`src/rtl/qoi_stream_sequencer.sv`:
```
// QOI stream sequencer: parses the 14-byte header, keeps the decoder's 5-byte chunk
// window filled, issues one decoder step per pixel and verifies the 8-byte end marker.
module qoi_stream_sequencer #(
   parameter int DIM_W = 16
) (
   input  logic             clk,
   input  logic             rst,
   input  logic [7:0]       in_data,
   input  logic             in_valid,
   output logic             in_ready,
   output logic [39:0]      chunk_flat,
   input  logic [2:0]       dec_consumed,
   output logic             dec_step,
   output logic             dec_clear,
   output logic             pix_valid,
   input  logic             pix_ready,
   output logic [DIM_W-1:0] img_width,
   output logic [DIM_W-1:0] img_height,
   output logic [7:0]       img_channels,
   output logic             busy,
   output logic             done,
   output logic             error,
   input  logic             start
);

   typedef enum logic [2:0] {S_IDLE, S_HDR, S_PIX, S_END, S_DONE, S_ERR} state_t;

   state_t             state;
   logic [7:0]         win [5];
   logic [2:0]         fill;
   logic [3:0]         hdr_cnt;
   logic [3:0]         end_cnt;
   logic [23:0]        dim_sh;
   logic [2*DIM_W-1:0] total;
   logic [2*DIM_W-1:0] pix_cnt;

   logic               acc;
   logic               win_acc;
   logic               end_ret;
   logic               bad_cons;
   logic [2:0]         sh;
   logic [2:0]         base;
   logic [3:0]         idx;
   logic [7:0]         nxt_win [5];
   logic [2:0]         nxt_fill;
   logic [31:0]        dim_full;
   logic [4:0]         end_room;
   logic [7:0]         magic_b;
   logic               dim_bad;

   assign busy     = (state == S_HDR) || (state == S_PIX) || (state == S_END);
   // In END, never pull more bytes than the marker still needs.
   assign end_room = {1'b0, end_cnt} + {2'b00, fill};
   assign in_ready = busy && (fill < 3'd5) && ((state != S_END) || (end_room < 5'd8));
   assign acc      = in_valid && in_ready;
   assign dec_step = (state == S_PIX) && (fill == 3'd5) && (!pix_valid || pix_ready)
                     && (pix_cnt != total);
   assign end_ret  = (state == S_END) && (fill != 3'd0);
   assign bad_cons = dec_step && (dec_consumed > fill);
   assign dim_full = {dim_sh, in_data};
   assign dim_bad  = (dim_full == 32'd0) || ((dim_full >> DIM_W) != 32'd0);

   for (genvar g = 0; g < 5; g++) begin : g_flat
      assign chunk_flat[8*g +: 8] = win[g];
   end

   always_comb begin
      case (hdr_cnt[1:0])
         2'd0:    magic_b = 8'h71;
         2'd1:    magic_b = 8'h6F;
         2'd2:    magic_b = 8'h69;
         default: magic_b = 8'h66;
      endcase
   end

   // Retire first (decoder step or one marker byte), then append any accepted byte.
   always_comb begin
      sh = 3'd0;
      if (dec_step)
         sh = dec_consumed;
      else if (end_ret)
         sh = 3'd1;
      base = fill - sh;
      idx  = 4'd0;
      for (int k = 0; k < 5; k++) begin
         idx        = 4'(k) + {1'b0, sh};
         nxt_win[k] = 8'h00;
         if (idx < 4'd5)
            nxt_win[k] = win[idx[2:0]];
      end
      win_acc = acc && (state != S_HDR);
      if (win_acc && (base < 3'd5))
         nxt_win[base] = in_data;
      nxt_fill = base + {2'b00, win_acc};
   end

   always_ff @(posedge clk or posedge rst) begin
      if (rst) begin
         state        <= S_IDLE;
         fill         <= 3'd0;
         for (int k = 0; k < 5; k++) win[k] <= 8'h00;
         hdr_cnt      <= 4'd0;
         end_cnt      <= 4'd0;
         dim_sh       <= 24'd0;
         total        <= '0;
         pix_cnt      <= '0;
         dec_clear    <= 1'b0;
         pix_valid    <= 1'b0;
         img_width    <= '0;
         img_height   <= '0;
         img_channels <= 8'h00;
         done         <= 1'b0;
         error        <= 1'b0;
      end else begin
         dec_clear <= 1'b0;
         if (((state == S_PIX) || (state == S_END)) && !bad_cons) begin
            win  <= nxt_win;
            fill <= nxt_fill;
         end
         case (state)
            S_IDLE, S_DONE, S_ERR: begin
               if (start) begin
                  state     <= S_HDR;
                  dec_clear <= 1'b1;
                  done      <= 1'b0;
                  error     <= 1'b0;
                  hdr_cnt   <= 4'd0;
                  end_cnt   <= 4'd0;
                  pix_cnt   <= '0;
                  fill      <= 3'd0;
                  pix_valid <= 1'b0;
               end
            end
            S_HDR: begin
               if (acc) begin
                  hdr_cnt <= hdr_cnt + 4'd1;
                  dim_sh  <= dim_full[23:0];
                  if ((hdr_cnt < 4'd4) && (in_data != magic_b)) begin
                     state <= S_ERR;
                     error <= 1'b1;
                  end
                  if (hdr_cnt == 4'd7) begin
                     img_width <= dim_full[DIM_W-1:0];
                     if (dim_bad) begin
                        state <= S_ERR;
                        error <= 1'b1;
                     end
                  end
                  if (hdr_cnt == 4'd11) begin
                     img_height <= dim_full[DIM_W-1:0];
                     if (dim_bad) begin
                        state <= S_ERR;
                        error <= 1'b1;
                     end
                  end
                  if (hdr_cnt == 4'd12) begin
                     img_channels <= in_data;
                     if ((in_data != 8'd3) && (in_data != 8'd4)) begin
                        state <= S_ERR;
                        error <= 1'b1;
                     end
                  end
                  if (hdr_cnt == 4'd13) begin
                     total <= (2*DIM_W)'(img_width) * (2*DIM_W)'(img_height);
                     state <= S_PIX;
                  end
               end
            end
            S_PIX: begin
               if (bad_cons) begin
                  state     <= S_ERR;
                  error     <= 1'b1;
                  pix_valid <= 1'b0;
               end else if (dec_step) begin
                  pix_valid <= 1'b1;
                  pix_cnt   <= pix_cnt + 1'b1;
               end else if (pix_valid && pix_ready) begin
                  pix_valid <= 1'b0;
                  if (pix_cnt == total)
                     state <= S_END;
               end
            end
            S_END: begin
               if (end_ret) begin
                  if (win[0] != {7'd0, end_cnt == 4'd7}) begin
                     state <= S_ERR;
                     error <= 1'b1;
                  end else begin
                     end_cnt <= end_cnt + 4'd1;
                     if (end_cnt == 4'd7) begin
                        state <= S_DONE;
                        done  <= 1'b1;
                     end
                  end
               end
            end
            default: state <= S_IDLE;
         endcase
      end
   end

endmodule

```
`config.mk`:
```
export PLATFORM = asap7
export DESIGN_NAME = qoi_stream_sequencer
export DESIGN_NICKNAME = d
export VERILOG_FILES = /design/src/rtl/qoi_stream_sequencer.sv
export SDC_FILE = /design/constraint.sdc
export NUM_CORES = 1
export LEC_CHECK = 0
export BUFFER_PORTS_ARGS = -buffer_cell BUFx2_ASAP7_75t_R
export CORE_ASPECT_RATIO = 1.75
export CORE_MARGIN = 0.5
export CORE_UTILIZATION = 35
export CORNER = WC
export DETAILED_ROUTE_END_ITERATION = 6
export PLACE_DENSITY = 0.62
export SYNTH_ARGS = -nofsm -noshare
export SYNTH_HDL_FRONTEND = slang
export SYNTH_SLANG_ARGS = --single-unit
```
`constraint.sdc`:
```
# times in ps, capacitances in fF
create_clock -name clk -period 1620 [get_ports clk]
set_input_delay 0 -clock clk [delete_from_list [all_inputs] [get_ports clk]]
set_output_delay 0 -clock clk [all_outputs]
set_load 5 [all_outputs]
```
==> results of run 1 <==
==> routing by layer <==
metal,track usage (%),share of wire (%),wire length [um]
M7,0.205,0.24,18
M6,0.0288,0.027,2
M5,3.93,5.5,412
M4,1.63,7.5,559
M3,25.5,60,4480
M2,18.0,27,2020
==> cell type report <==
| class | count | area, um^2 |
|---|---|---|
| sequential | 186 | 70.5 |
| tap | 280 | 8.16 |
| clock inverter | 15 | 4.20 |
| clock buffer | 17 | 5.31 |
| fill | 3923 | 502 |
| multi-input combinational | 1603 | 189 |
| inverter | 424 | 18.6 |
| tie | 186 | 8.14 |
| timing repair buffer | 194 | 14.5 |
==> registers in the layout, summed over array words and instances (netlist names) <==
register	count
dec_clear	1
done	1
chunk_flat	40
pix_valid	1
img_channels	8
pix_cnt	32
state	3
dim_sh	24
total	32
img_width	16
hdr_cnt	4
error	1
end_cnt	4
fill	3
img_height	16
==> path summary, 6_finish.rpt <==
kind / endpoint / slack (ps)
max: total[30]$_DFFE_PP0P_ / 145
min: chunk_flat[23]$_DFFE_PP0P_ / -3
max reg2reg: total[30]$_DFFE_PP0P_ / 145
min reg2reg: dim_sh[20]$_DFFE_PP0P_ / 82
max in group asynchronous: dim_sh[19]$_DFFE_PP0P_ / 1334
min in group clk: state[1]$_DFFE_PP0P_ / 11
==> worst min-delay path: cells and delay by family <==
| family | cells | cell delay [ps] |
|---|---|---|
| buf+inv | 6 | 171 |
==> cells in the final DEF (no fill, tap or decap), types with 87 or more instances in the layout <==
cell and n:
DFFASRHQNx1_ASAP7_75t_R 186, AO21x1_ASAP7_75t_R 100, XNOR2x2_ASAP7_75t_R 110, NOR2x1_ASAP7_75t_R 260, INVx1_ASAP7_75t_R 422, TIEHIx1_ASAP7_75t_R 186, AND3x1_ASAP7_75t_R 87, BUFx2_ASAP7_75t_R 186
NAND2x1_ASAP7_75t_R 108, FAx1_ASAP7_75t_R 188, OA21x2_ASAP7_75t_R 116
==> stage by stage <==
step	std cells	utilization [%]
floorplan	2555	-
global placement	2833	37.3
detailed placement	2833	37.3
CTS	2905	38.8
global route	2905	38.8
finish	2905	38.8
==> logic make-up (layout without fill, tap and decap cells) <==
kind of cell | after synthesis | after routing
other | 1 | 186
AND/OR/NAND/NOR | 763 | 763
XOR/XNOR | 171 | 171
buffers and inverters | 580 | 650
flip-flops | 186 | 186
adder cells (fa/ha/maj) | 214 | 214
AO/OA/AOI/OAI | 455 | 455
==> report_power, final <==
group	total (uW)	switching, uW	internal, uW
clock	127	61.8	65.2
combinational	55.0	32.3	19.1
sequential	98.1	10.3	87.4
total	280	104	172
==> results.txt, run 1 <==
- Share of Yosys cell area claimed by the top area cell type: 24.3%
* Clock root buffer master: BUFx8_ASAP7_75t_R
- Setup total negative slack on the finished layout was measured at 0 ps.
- Dividing total power by cell area gives a power density of 880 nW/um^2.
* Clock H-tree levels: 4
- Cell depth of the worst setup path: 21
- Vertical die dimension: 39.1 um
* Inserted Clock Buffers: 17
- The via count of the first global-routing pass was between 20k and 25k.
* P&R area growth vs syn: 9.64%
* Number of setup violations in the final report: 0
- For the worst flop-to-flop path, the logic depth is 21.
* TritonCTS clock tree: built
* Max-capacitance violation count: 0
- Most common flop cell mapped by yosys: DFFASRHQNx1_ASAP7_75t_R
- For the worst-skew pair, the clock arrives at the later sink with an insertion delay of around 130 ps.
* DRC Markers: 0
- Final worst path period need: between 1000 and 1500 ps
- STA classifies the critical path endpoint as a flip-flop.
- Number of instances in the synthesized netlist: 2370
- Cells with a size suffix above 1 make up 29.8% of the layout.
- The slowest stage of the critical path belongs to the cell FAx1_ASAP7_75t_R.
- On the final layout, the worst hold slack is -2.60 ps.
- Of the total synthesized cell area, the portion taken by full adders, half adders and majority gates is roughly 14%.
* Syn Std Cell Area: 290 um^2
- Summing over every cut layer, the via total after detailed routing is 21.2k.
* Compound-Gate Fraction of Synth Area: around 18%
- Final period utilization: 91.0%
* Post-CTS setup buffer count: 0
- Setup slack closes at ~150 ps.
* Dominant combinational cell family by area after synthesis: simple AND/OR/NAND/NOR gates
- At the end of routability-driven placement, the weighted congestion stood at 0.607.
- Together, buffers and inverters on the worst path number 4.
- After detailed routing, the number of vias per cell comes to between 7 and 8.
* Count of clock tree sinks: 186
* Maximum fanout encountered on the critical timing path: 13
* Portion of the post-synthesis area used by sequential elements: 24.3%
* Worst vdd ir: 0.000830 V
* Critical path's most frequent cell: FAx1_ASAP7_75t_R
- Yosys attributes the largest share of cell area to DFFASRHQNx1_ASAP7_75t_R 24%, FAx1_ASAP7_75t_R 13%, NOR2x1_ASAP7_75t_R 7.8%, INVx1_ASAP7_75t_R 6.4%, XNOR2x2_ASAP7_75t_R 6.1%.
* WL/cell: between 2 and 3 um
- Headroom to the max-slew limit: 14.7%
* 1st-pass router iterations: 5
- The core region is 821 um^2.
- I/O Buffers: 102
- The final layout contains 2816 nets.
* Leading cell type by number of instances after synthesis: INVx1_ASAP7_75t_R
* Hpwl dp: 5.95 mm
- The commonest cells after synthesis are 423 x INVx1_ASAP7_75t_R, 260 x NOR2x1_ASAP7_75t_R, 188 x FAx1_ASAP7_75t_R.
- Type of origin of the critical path: flip-flop
- The synthesized design contains 186 register bits.
- Worst Path Class, Setup: reg -> reg
- Site Rows: 140
* Max Clk Rate: 678 MHz
- The final layout contains routed wiring with a total length of 7.49 mm.
* Max stage delay on crit path: 185 ps
- The largest total area in the synthesized netlist belongs to DFFASRHQNx1_ASAP7_75t_R.
- The startpoint identified for the worst register-to-register timing path is img_width[8]$_DFFE_PP0P_.
- After routing the design area is 318 um^2.
- Worst setup slack after placement: 144 ps
- Final-report hold violation count: 12
* Actual slew at the worst max-slew pin: 273 ps
- Run status: finished, violations left
* Maximum buffer depth of the clock tree: 2
* CP Cell Sequence: OR2x2 -> FAx1 -> FAx1 -> INVx1 -> FAx1 -> INVx1 -> FAx1 -> INVx1 -> FAx1 -> INVx1 -> FAx1 -> OA22x2 -> OR3x1 -> AO221x1 -> OA211x2 -> OA21x2 -> OA211x2 -> OA211x2 -> OA21x2 -> XNOR2x2 -> OA21x2
- For this run, the number of Yosys warnings is 1.
- After global routing the overflow that remains totals 0.
- The synthesized netlist devotes 9.48% of its cell area to XOR and XNOR gates.
- The floorplan step defined a die boundary enclosing a little under 900 um^2.
* Violated checks: hold timing
- WP data required: 1710 ps
- For this configuration, the core starts out at a cell density of 35.4%.
- Averaged over all synthesized cells, the footprint is 0.123 um^2.
- Synthesized-area fraction occupied by and/or/nand/nor cells: 23.6%
- In this run the horizontal extent of the chip is 22.8 um.
- Static Leak: approximately 4.2 uW
- Entering global routing, the biggest net connects between 60 and 70 pins.
- In this run, distinct cell masters in the synthesized netlist total between 40 and 50.
- The first global-routing pass estimated around 11 mm of wire.
- The max-slew violation count is 0.
- Data arrives at the worst endpoint at 1565 ps.
- Clock slew at reported path FFs: about 26 ps
- RSZ-0062 raised after global routing: no
- The critical path starts at img_width[8]$_DFFE_PP0P_.
* Total power: 280 uW
* Number of antenna cells inserted: 0
- Buffers inserted to repair hold after CTS numbered 40.
- Routed Antenna Nets: 0
- Top-Level Pins: between 100 and 150
- GRT Total Usage: 10.3%
- After the first detailed-routing iteration, the DRC count stood at between 500 and 600.
* Layout Skew: 18.3 ps
- Proportion of register bits with asynchronous set or reset after synthesis: 100%
* Worst min-delay path category: in -> async
* Placed Instance Area: 306 um^2
- Largest delay share family, worst path: adder cells
Power figures use the tool's default switching activity.
==> run 2, diff against run 1 <==
Settings changed: CELL_PAD_IN_SITES_DETAIL_PLACEMENT set to 1, CELL_PAD_IN_SITES_GLOBAL_PLACEMENT set to 1, PLACE_DENSITY 0.62 to 0.71.
==> run 2 against run 1 <==
  * Clock power is 10% lower
  * Largest power group unchanged
  * Sequential cell count unchanged
  * Global-route usage rose by 0.85 points
  * Combinational power increased by 1%
  * Critical path depth grew 2
  * Final area fell by 0.30%
  * Core utilization decreased by 0.12 points
  * Fmax shrank 3.4%
  * The flow now finishes without violations
  * Critical path type unchanged
  * Via count is 1.3% higher
  * Setup slack got worse by 53 ps
  * Final cell count rose by 0.21%
  * Routed wire length increased by 8.6%
==> results.txt, run 2 (synthesis results as in run 1) <==
- The shortest period the worst path allows came to 1527 ps (+52.7 ps).
- Routability congestion estimate: 0.594 (-2.2%)
- Type of origin of the critical path: flip-flop
- The internal power is 168 uW (-2.1%).
- The row count is 140 (unchanged).
- Worst setup slack after placement: 102 ps (-41.1 ps)
* Max stage delay on crit path: 183 ps (about the same)
- Final-report hold violation count: 0 (-12)
- Number of DRC markers in iteration 0: 492 (-16%)
* Aggregate negative setup slack: 0 ps (unchanged)
* Number of buffer and inverter stages on the critical path: 6 (+2)
- Nets: 2823 (+0.25%)
- The largest net degree at the start of global routing came to 57 (-15%).
* Layout Skew: 13.3 ps (-5.09 ps)
- The tree is rooted in a BUFx8_ASAP7_75t_R.
- The number of clock buffers inserted by TritonCTS was 17 (unchanged).
* Standard cell core area: 821 um^2 (unchanged)
- The via count of the first global-routing pass was 21.2k (+3.6%).
- RSZ-0062 raised after global routing: no
* Portion of total power attributed to the clock network: 42.6% (-2.8 points)
* Worst min-delay path category: in -> reg
- M2 track demand over resource: 19.2% (+1.2 points)
* Largest delay share family, worst path: adder cells
- The max-slew violation count is 0 (unchanged).
- The effective utilization at floorplan is 35.4% (unchanged).
- Top-Level Pins: 103 (unchanged)
* Overall die area: 891 um^2 (unchanged)
- Highest-count cells in the layout ignoring fill and taps: 422 x INVx1_ASAP7_75t_R, 260 x NOR2x1_ASAP7_75t_R, 193 x BUFx2_ASAP7_75t_R
* Launch instance of the worst register-to-register path: img_height[6]$_DFFE_PP0P_
* Final period utilization: 94.3% (+3.3 points)
- The leakage power was 4.17 uW (-0.25%).
- Die width: 22.8 um (unchanged)
* CP Cell Sequence: BUFx2 -> NOR2x1 -> FAx1 -> INVx1 -> FAx1 -> INVx1 -> FAx1 -> INVx1 -> FAx1 -> INVx1 -> FAx1 -> INVx1 -> FAx1 -> XOR2x2 -> NAND2x1 -> OR5x1 -> OA211x2 -> OA21x2 -> OA211x2 -> OA211x2 -> OA21x2 -> XNOR2x2 -> OA21x2
- The worst setup path is captured at a flip-flop.
- The register-to-register setup slack is 93 ps (-53 ps).
- TritonCTS built the clock tree.
* Headroom to the max-slew limit: 9.12% (-5.5 points)
* First-pass GRT wire length: 12.2 mm (+7.2%)
- The all-layer global routing usage was 11.2% (+0.85 points).
- The combinational fraction of design power was 20.8% (+1.2 points).
- The placed instance area is 306 um^2 (+0.13%).
- Maximum buffer depth of the clock tree: 2 (unchanged)
- I/O Buffers: 102 (unchanged)
- Vertical die dimension: 39.1 um (unchanged)
* Run status: completed
- Detailed-route vias per instance: 7.39 (+1.1%)
- Via count: 21.5k (+1.3%)
- Post-CTS setup buffer count: 0 (unchanged)
* Sum of overflow across all layers after global routing: 0 (unchanged)
* Number of buffers added to fix hold violations after cts: 41 (+2.5%)
- Total length of routed wires: 8.14 mm (+8.6%)
- Switching component of the power: 95.9 uW (-8.2%)
* Number of antenna cells inserted: 0 (unchanged)
- The global routing usage on M4 came to 1.30% (-0.33 points).
- Min-Delay Endpoint: pix_valid$_DFFE_PP0P_
- The average routed wire per standard cell came to 2.79 um (+8.4%).
- The maximum fanout count along the critical path was 11 (-2).
- The power density over the cells came to 844 nW/um^2 (-4.1%).
* Actual slew at the worst max-slew pin: 291 ps (+17.8 ps)
* Worst Path Class, Setup: reg -> reg
- Most utilized layer in the global route result: M3
- The total iterations of the first detailed-routing run was 4 (-1).
- The number of filler instances in the final layout came to 5037 (+28%).
* R2R depth: 23 (+9.5%)
* Max Clk Rate: 655 MHz (-3.4%)
- Max-capacitance violation count: 0 (unchanged)
- The worst hold path passes through 5 cells.
- Leaving out fill and tap cells, the most frequent cell in the layout is INVx1_ASAP7_75t_R.
* Slowest cell on crit path: FAx1_ASAP7_75t_R
* Worst-skew pair later-pin latency: 124 ps (-4 ps)
* Number of setup violations in the final report: 0 (unchanged)
- The number of H-tree levels was 4 (unchanged).
- Share of post-route cells with drive strength above 1: 30.0% (+0.16 points)
- DRC Markers: 0 (unchanged)
* P&R area growth vs syn: 9.31%
* Clock slew at reported path FFs: 23 ps (-3 ps)
* Final cell area excluding filler cells: 317 um^2 (-0.30%)
- The worst-case setup margin in the final layout is 92.8 ps (-52.7 ps).
- Count of clock tree sinks: 186 (unchanged)
- The flip-flop count of the largest register after layout was 40 (unchanged).
- Critical path's most frequent cell: FAx1_ASAP7_75t_R
- The global-route M3 utilization was 28.5% (+3.0 points).
* WP data required: 1705 ps (-6 ps)
- The worst register-to-register path ends at total[30]$_DFFE_PP0P_.
- Portion of total power attributed to sequential cells: 36.6% (+1.6 points)
- Switching fraction of total power: 35.8% (-1.5 points)
* Crit path DAT: 1612 ps (+47 ps)
- Routed Antenna Nets: 0 (unchanged)
- Launch instance of the worst min-delay path: dec_consumed[1]
- The half-perimeter wire length after detailed placement came to 6.48 mm (+8.9%).
- The worst IR drop on VDD was 0.000815 V (-1.9%).
-- run 2: worst reg2reg max path, stage delays in order, from the launching register on --
cell                     delay, ps
DFFASRHQNx1_ASAP7_75t_R        164
BUFx2_ASAP7_75t_R               96
NOR2x1_ASAP7_75t_R              41
FAx1_ASAP7_75t_R                69
INVx1_ASAP7_75t_R               31
FAx1_ASAP7_75t_R                62
INVx1_ASAP7_75t_R               31
FAx1_ASAP7_75t_R                91
INVx1_ASAP7_75t_R               29
FAx1_ASAP7_75t_R                67
INVx1_ASAP7_75t_R               32
FAx1_ASAP7_75t_R                66
INVx1_ASAP7_75t_R               30
FAx1_ASAP7_75t_R               183
XOR2x2_ASAP7_75t_R              87
NAND2x1_ASAP7_75t_R             28
OR5x1_ASAP7_75t_R               68
OA211x2_ASAP7_75t_R             57
OA21x2_ASAP7_75t_R              42
OA211x2_ASAP7_75t_R             55
OA211x2_ASAP7_75t_R             51
OA21x2_ASAP7_75t_R              39
XNOR2x2_ASAP7_75t_R             44
OA21x2_ASAP7_75t_R              30
-- run 2: through the flow --
stage	total power, uW	cells	util (%)	hold WS [ps]
floorplan	146	2555	-	10.6
global placement	153	2839	37.3	50.4
detailed placement	154	2839	37.3	51.3
CTS	269	2911	38.7	0.457
global route	276	2911	38.7	6.22
finish	268	2911	38.7	11.3
-- run 2: cell type report --
class                           instances  area (um^2)  share of cell area (%)
Tie cell                              186         8.14                    2.56
Multi-Input combinational cell       1603          189                    59.5
Sequential cell                       186         70.5                    22.2
Tap cell                              280         8.16                    2.57
Clock buffer                           17         5.31                    1.67
Inverter                              424         18.6                    5.86
Timing Repair Buffer                  201         14.9                    4.70
Clock inverter                         14         2.80                   0.882
-- run 2: worst max path at each step --
stage	startpoint	end	slack (ps)	depth (start not counted)
after CTS	img_height[6]$_DFFE_PP0P_	total[30]$_DFFE_PP0P_	93	23
final	img_height[6]$_DFFE_PP0P_	total[30]$_DFFE_PP0P_	93	23
after detailed placement	img_height[6]$_DFFE_PP0P_	total[30]$_DFFE_PP0P_	102	23
after global routing	img_height[6]$_DFFE_PP0P_	total[30]$_DFFE_PP0P_	28	23
after floorplan	img_width[14]$_DFFE_PP0P_	total[30]$_DFFE_PP0P_	196	25
after global placement	img_height[6]$_DFFE_PP0P_	total[30]$_DFFE_PP0P_	121	23
-- run 2: power by group through the flow --
stage	combinational [uW]	clock (uW)	sequential, uW
after floorplan	48.5	0	97.3
after global placement	53.2	0	99.7
after detailed placement	54.1	0	99.8
after CTS	55.5	115	98.1
after global routing	58.2	119	98.8
final	55.8	114	98.1
-- run 2: layer usage --
metal  share of wire (%)  wire length [um]
M5                   4.6               377
M7                     0                 0
M4                   5.8               475
M3                    62              5010
M2                    28              2270
M6                     0                 0
==> run 3, diff against run 2 <==
Settings changed: CORE_ASPECT_RATIO 1.75 to unset.
==> run 3 against run 2 <==
  * Sequential power is 0.7% higher
  * Core utilization is 0.16 points lower
  * Clock skew is 1.6 ps lower
  * Fmax is 1.6% higher
  * Combinational power is 0.9% lower
  * Routed wire length is 7.7% lower
  * Critical path type unchanged
  * Largest power group unchanged
==> results.txt, run 3 (synthesis results as in run 1) <==
- The flow ran to the end, and the final reports show no timing, DRC or antenna violations.
* Vertical die dimension: 29.8 um (-24%)
- The row count came to 106 (-24%).
- The min-delay analysis places its worst path in the category in -> async.
- Portion of total power attributed to sequential cells: 36.4% (-0.2 points)
* Routed Antenna Nets: 0 (unchanged)
* Int Power: 173 uW (+2.9%)
- The later-pin clock latency in the skew report came to 124 ps (about the same).
- Max stage delay on crit path: 183 ps (about the same)
* RSZ-0062 raised after global routing: no
* WL M4: 705 um (+48%)
- Sum of overflow across all layers after global routing: 0 (unchanged)
* Number of DRC markers in iteration 0: 568 (+15%)
* Final-report hold violation count: 0 (unchanged)
- The worst-case setup margin in the final layout came to 116 ps (+23.7 ps).
* WL/cell: 2.60 um (-7.1%)
* Static Leak: 4.16 uW (-0.17%)
- The clock skew was 11.7 ps (-1.60 ps).
- Grouping stages by cell kind, the critical path spends the most delay in adder cells.
- Crit path DAT: 1588 ps (-24 ps)
* 1st-pass router iterations: 4 (unchanged)
* Post-CTS setup buffer count: 0 (unchanged)
* Aggregate negative setup slack: 0 ps (unchanged)
* WP data required: 1704 ps (about the same)
* Nets: 2817 (-0.21%)
- The power density over the cells is 858 nW/um^2 (+1.6%).
- Leading cell type in the layout, fill and taps excluded: INVx1_ASAP7_75t_R
- The post-detailed-route DRC marker count came to 0 (unchanged).
- The effective utilization at floorplan was 35.3% (-0.070 points).
* M2 layer wirelength in the final routing: 2.74 mm (+21%)
- Overall die area: 888 um^2 (-0.25%)
* Worst vdd ir: 0.000595 V (-27%)
- Crit end category: flip-flop
* First-pass GRT wire length: 11.6 mm (-5.1%)
- Max Clk Rate: 665 MHz (+1.6%)
- Maximum buffer depth of the clock tree: 2 (unchanged)
- TritonCTS built the clock tree.
- Routability congestion estimate: 0.590 (-0.64%)
- The net switching power came to 94.7 uW (-1.2%).
- Via count: 21.5k (+0.093%)
* Count of clock tree sinks: 186 (unchanged)
- The clock edge transition at the registers on the reported setup and hold paths came to 23 ps (about the same).
- Headroom to the max-slew limit: 17.8% (+8.6 points)
* Worst setup slack after placement: 128 ps (+25.2 ps)
- Among the stages of the critical path, the cell type that occurs most often is FAx1_ASAP7_75t_R.
- The routed length on M3 was 3.95 mm (-21%).
- The die width was 29.8 um (+31%).
* Number of buffers added to fix hold violations after cts: 43 (+4.9%)
- Vias in the first global route: 20.6k (-2.8%)
- Number of buffer and inverter stages on the critical path: 4 (-2)
- The clock network fraction of total power is 43.3% (+0.7 points).
- Actual slew at the worst max-slew pin: 263 ps (-27.6 ps)
- Highest-count cells in the layout ignoring fill and taps: 422 x INVx1_ASAP7_75t_R, 260 x NOR2x1_ASAP7_75t_R, 188 x FAx1_ASAP7_75t_R
- The number of I/O pins was 103 (unchanged).
- Max-capacitance violation count: 0 (unchanged)
- The number of clock buffers inserted by TritonCTS came to 17 (unchanged).
- Maximum fanout encountered on the critical timing path: 13 (+2)
* P&R area growth vs syn: 9.07%
- The critical path in this run is classified as reg -> reg.
- The root buffer cell chosen for the clock tree is BUFx8_ASAP7_75t_R.
- Standard cell core area: 822 um^2 (+0.20%)
* Number of antenna cells inserted: 0 (unchanged)
- Part of the total power dissipated in combinational logic: 20.4% (-0.4 points)
- Final period utilization: 92.8% (-1.5 points)
- The fraction of layout instances using a drive strength above 1 was 29.8% (-0.13 points).
- I/O Buffers: 102 (unchanged)
* Number of flip-flops under the largest register name: 40 (unchanged)
- Max-slew violation count: 0 (unchanged)
* Total length of routed wires: 7.51 mm (-7.7%)
- The all-layer global routing usage is 10.3% (-0.85 points).
- The critical path goes through BUFx2 -> NOR2x1 -> FAx1 -> INVx1 -> FAx1 -> XOR2x2 -> FAx1 -> INVx1 -> FAx1 -> INVx1 -> FAx1 -> XNOR2x2 -> OR4x1 -> OA211x2 -> OA211x2 -> OA21x2 -> OA211x2 -> OA211x2 -> OA21x2 -> XNOR2x2 -> OA21x2.
- The mean number of vias per cell was 7.44 (+0.75%).
- Hpwl dp: 5.74 mm (-11%)
- For this design, the slowest cell found on the critical path is DFFASRHQNx1_ASAP7_75t_R.
- The worst setup path is launched from a flip-flop.
* Final worst path period need: 1504 ps (-23.7 ps)
- The number of endpoints failing setup at the final stage was 0 (unchanged).
* Min Hold Slack: 11.4 ps (+0.121 ps)
- Clock H-tree levels: 4 (unchanged)
- Switching fraction of total power: 34.8% (-0.92 points)
- The largest net degree at the start of global routing is 73 (+28%).
run 3: cell types whose count changed in the layout (fill, tap and decap cells not counted), sizes merged:
| cell | delta |
|---|---|
| BUF | -3 |
| INV | -1 |
| CKINVDC | -1 |
run 3: per-stage QoR:
step / area (um^2) / cells / util, % / power [uW]
2_1_floorplan: 299 / 2555 / - / 146
3_3_place_gp: 305 / 2817 / 37.1 / 153
3_5_place_dp: 305 / 2817 / 37.1 / 154
4_1_cts: 317 / 2892 / 38.5 / 273
5_1_grt: 317 / 2892 / 38.5 / 280
6_report: 317 / 2892 / 38.5 / 272
run 3: path summary, 6_finish.rpt:
check,start,endpoint,slack (ps),cells past startpoint
worst min-delay path,rst,pix_cnt[4]$_DFFE_PP0P_,11,6
max in group asynchronous,rst,img_width[11]$_DFFE_PP0P_,1344,7
worst max register to register,img_width[4]$_DFFE_PP0P_,total[30]$_DFFE_PP0P_,116,21
worst min register to register,dim_sh[21]$_DFFE_PP0P_,dim_sh[21]$_DFFE_PP0P_,82,1
worst max-delay path,img_width[4]$_DFFE_PP0P_,total[30]$_DFFE_PP0P_,116,21
min in group clk,start,state[1]$_DFFE_PP0P_,13,6
run 3: tightest hold or removal path, delay by kind of cell:
kind                   cells  cell delay (ps)
buffers and inverters      6              176
run 3: metal layers:
layer  vias to the layer above  global-route usage (%)  part of all wire [%]
M1                        7483                       -                     -
M2                       12600                    23.8                    36
M3                        1296                    22.2                    53
M4                         119                    2.41                   9.4
M5                           0                    1.55                   1.5
M6                           0                       0                     0
M7                           -                       0                     0
run 3: layout make-up:
class                      count  area (um^2)
clock inverter                12         2.27
inverter                     424         18.6
multi-input combinational   1603          189
clock buffer                  20         5.89
timing repair buffer         195         14.6
sequential                   186         70.5
tap                          266         7.76
fill                        4983          505
tie                          186         8.14
run 3: power groups by stage:
stage	clock [uW]	sequential (uW)	combinational [uW]
after floorplan	0	97.3	48.5
after global placement	0	100	52.4
after detailed placement	0	101	53.0
after CTS	119	98.9	55.1
after global routing	123	99.4	57.9
final	118	98.8	55.3
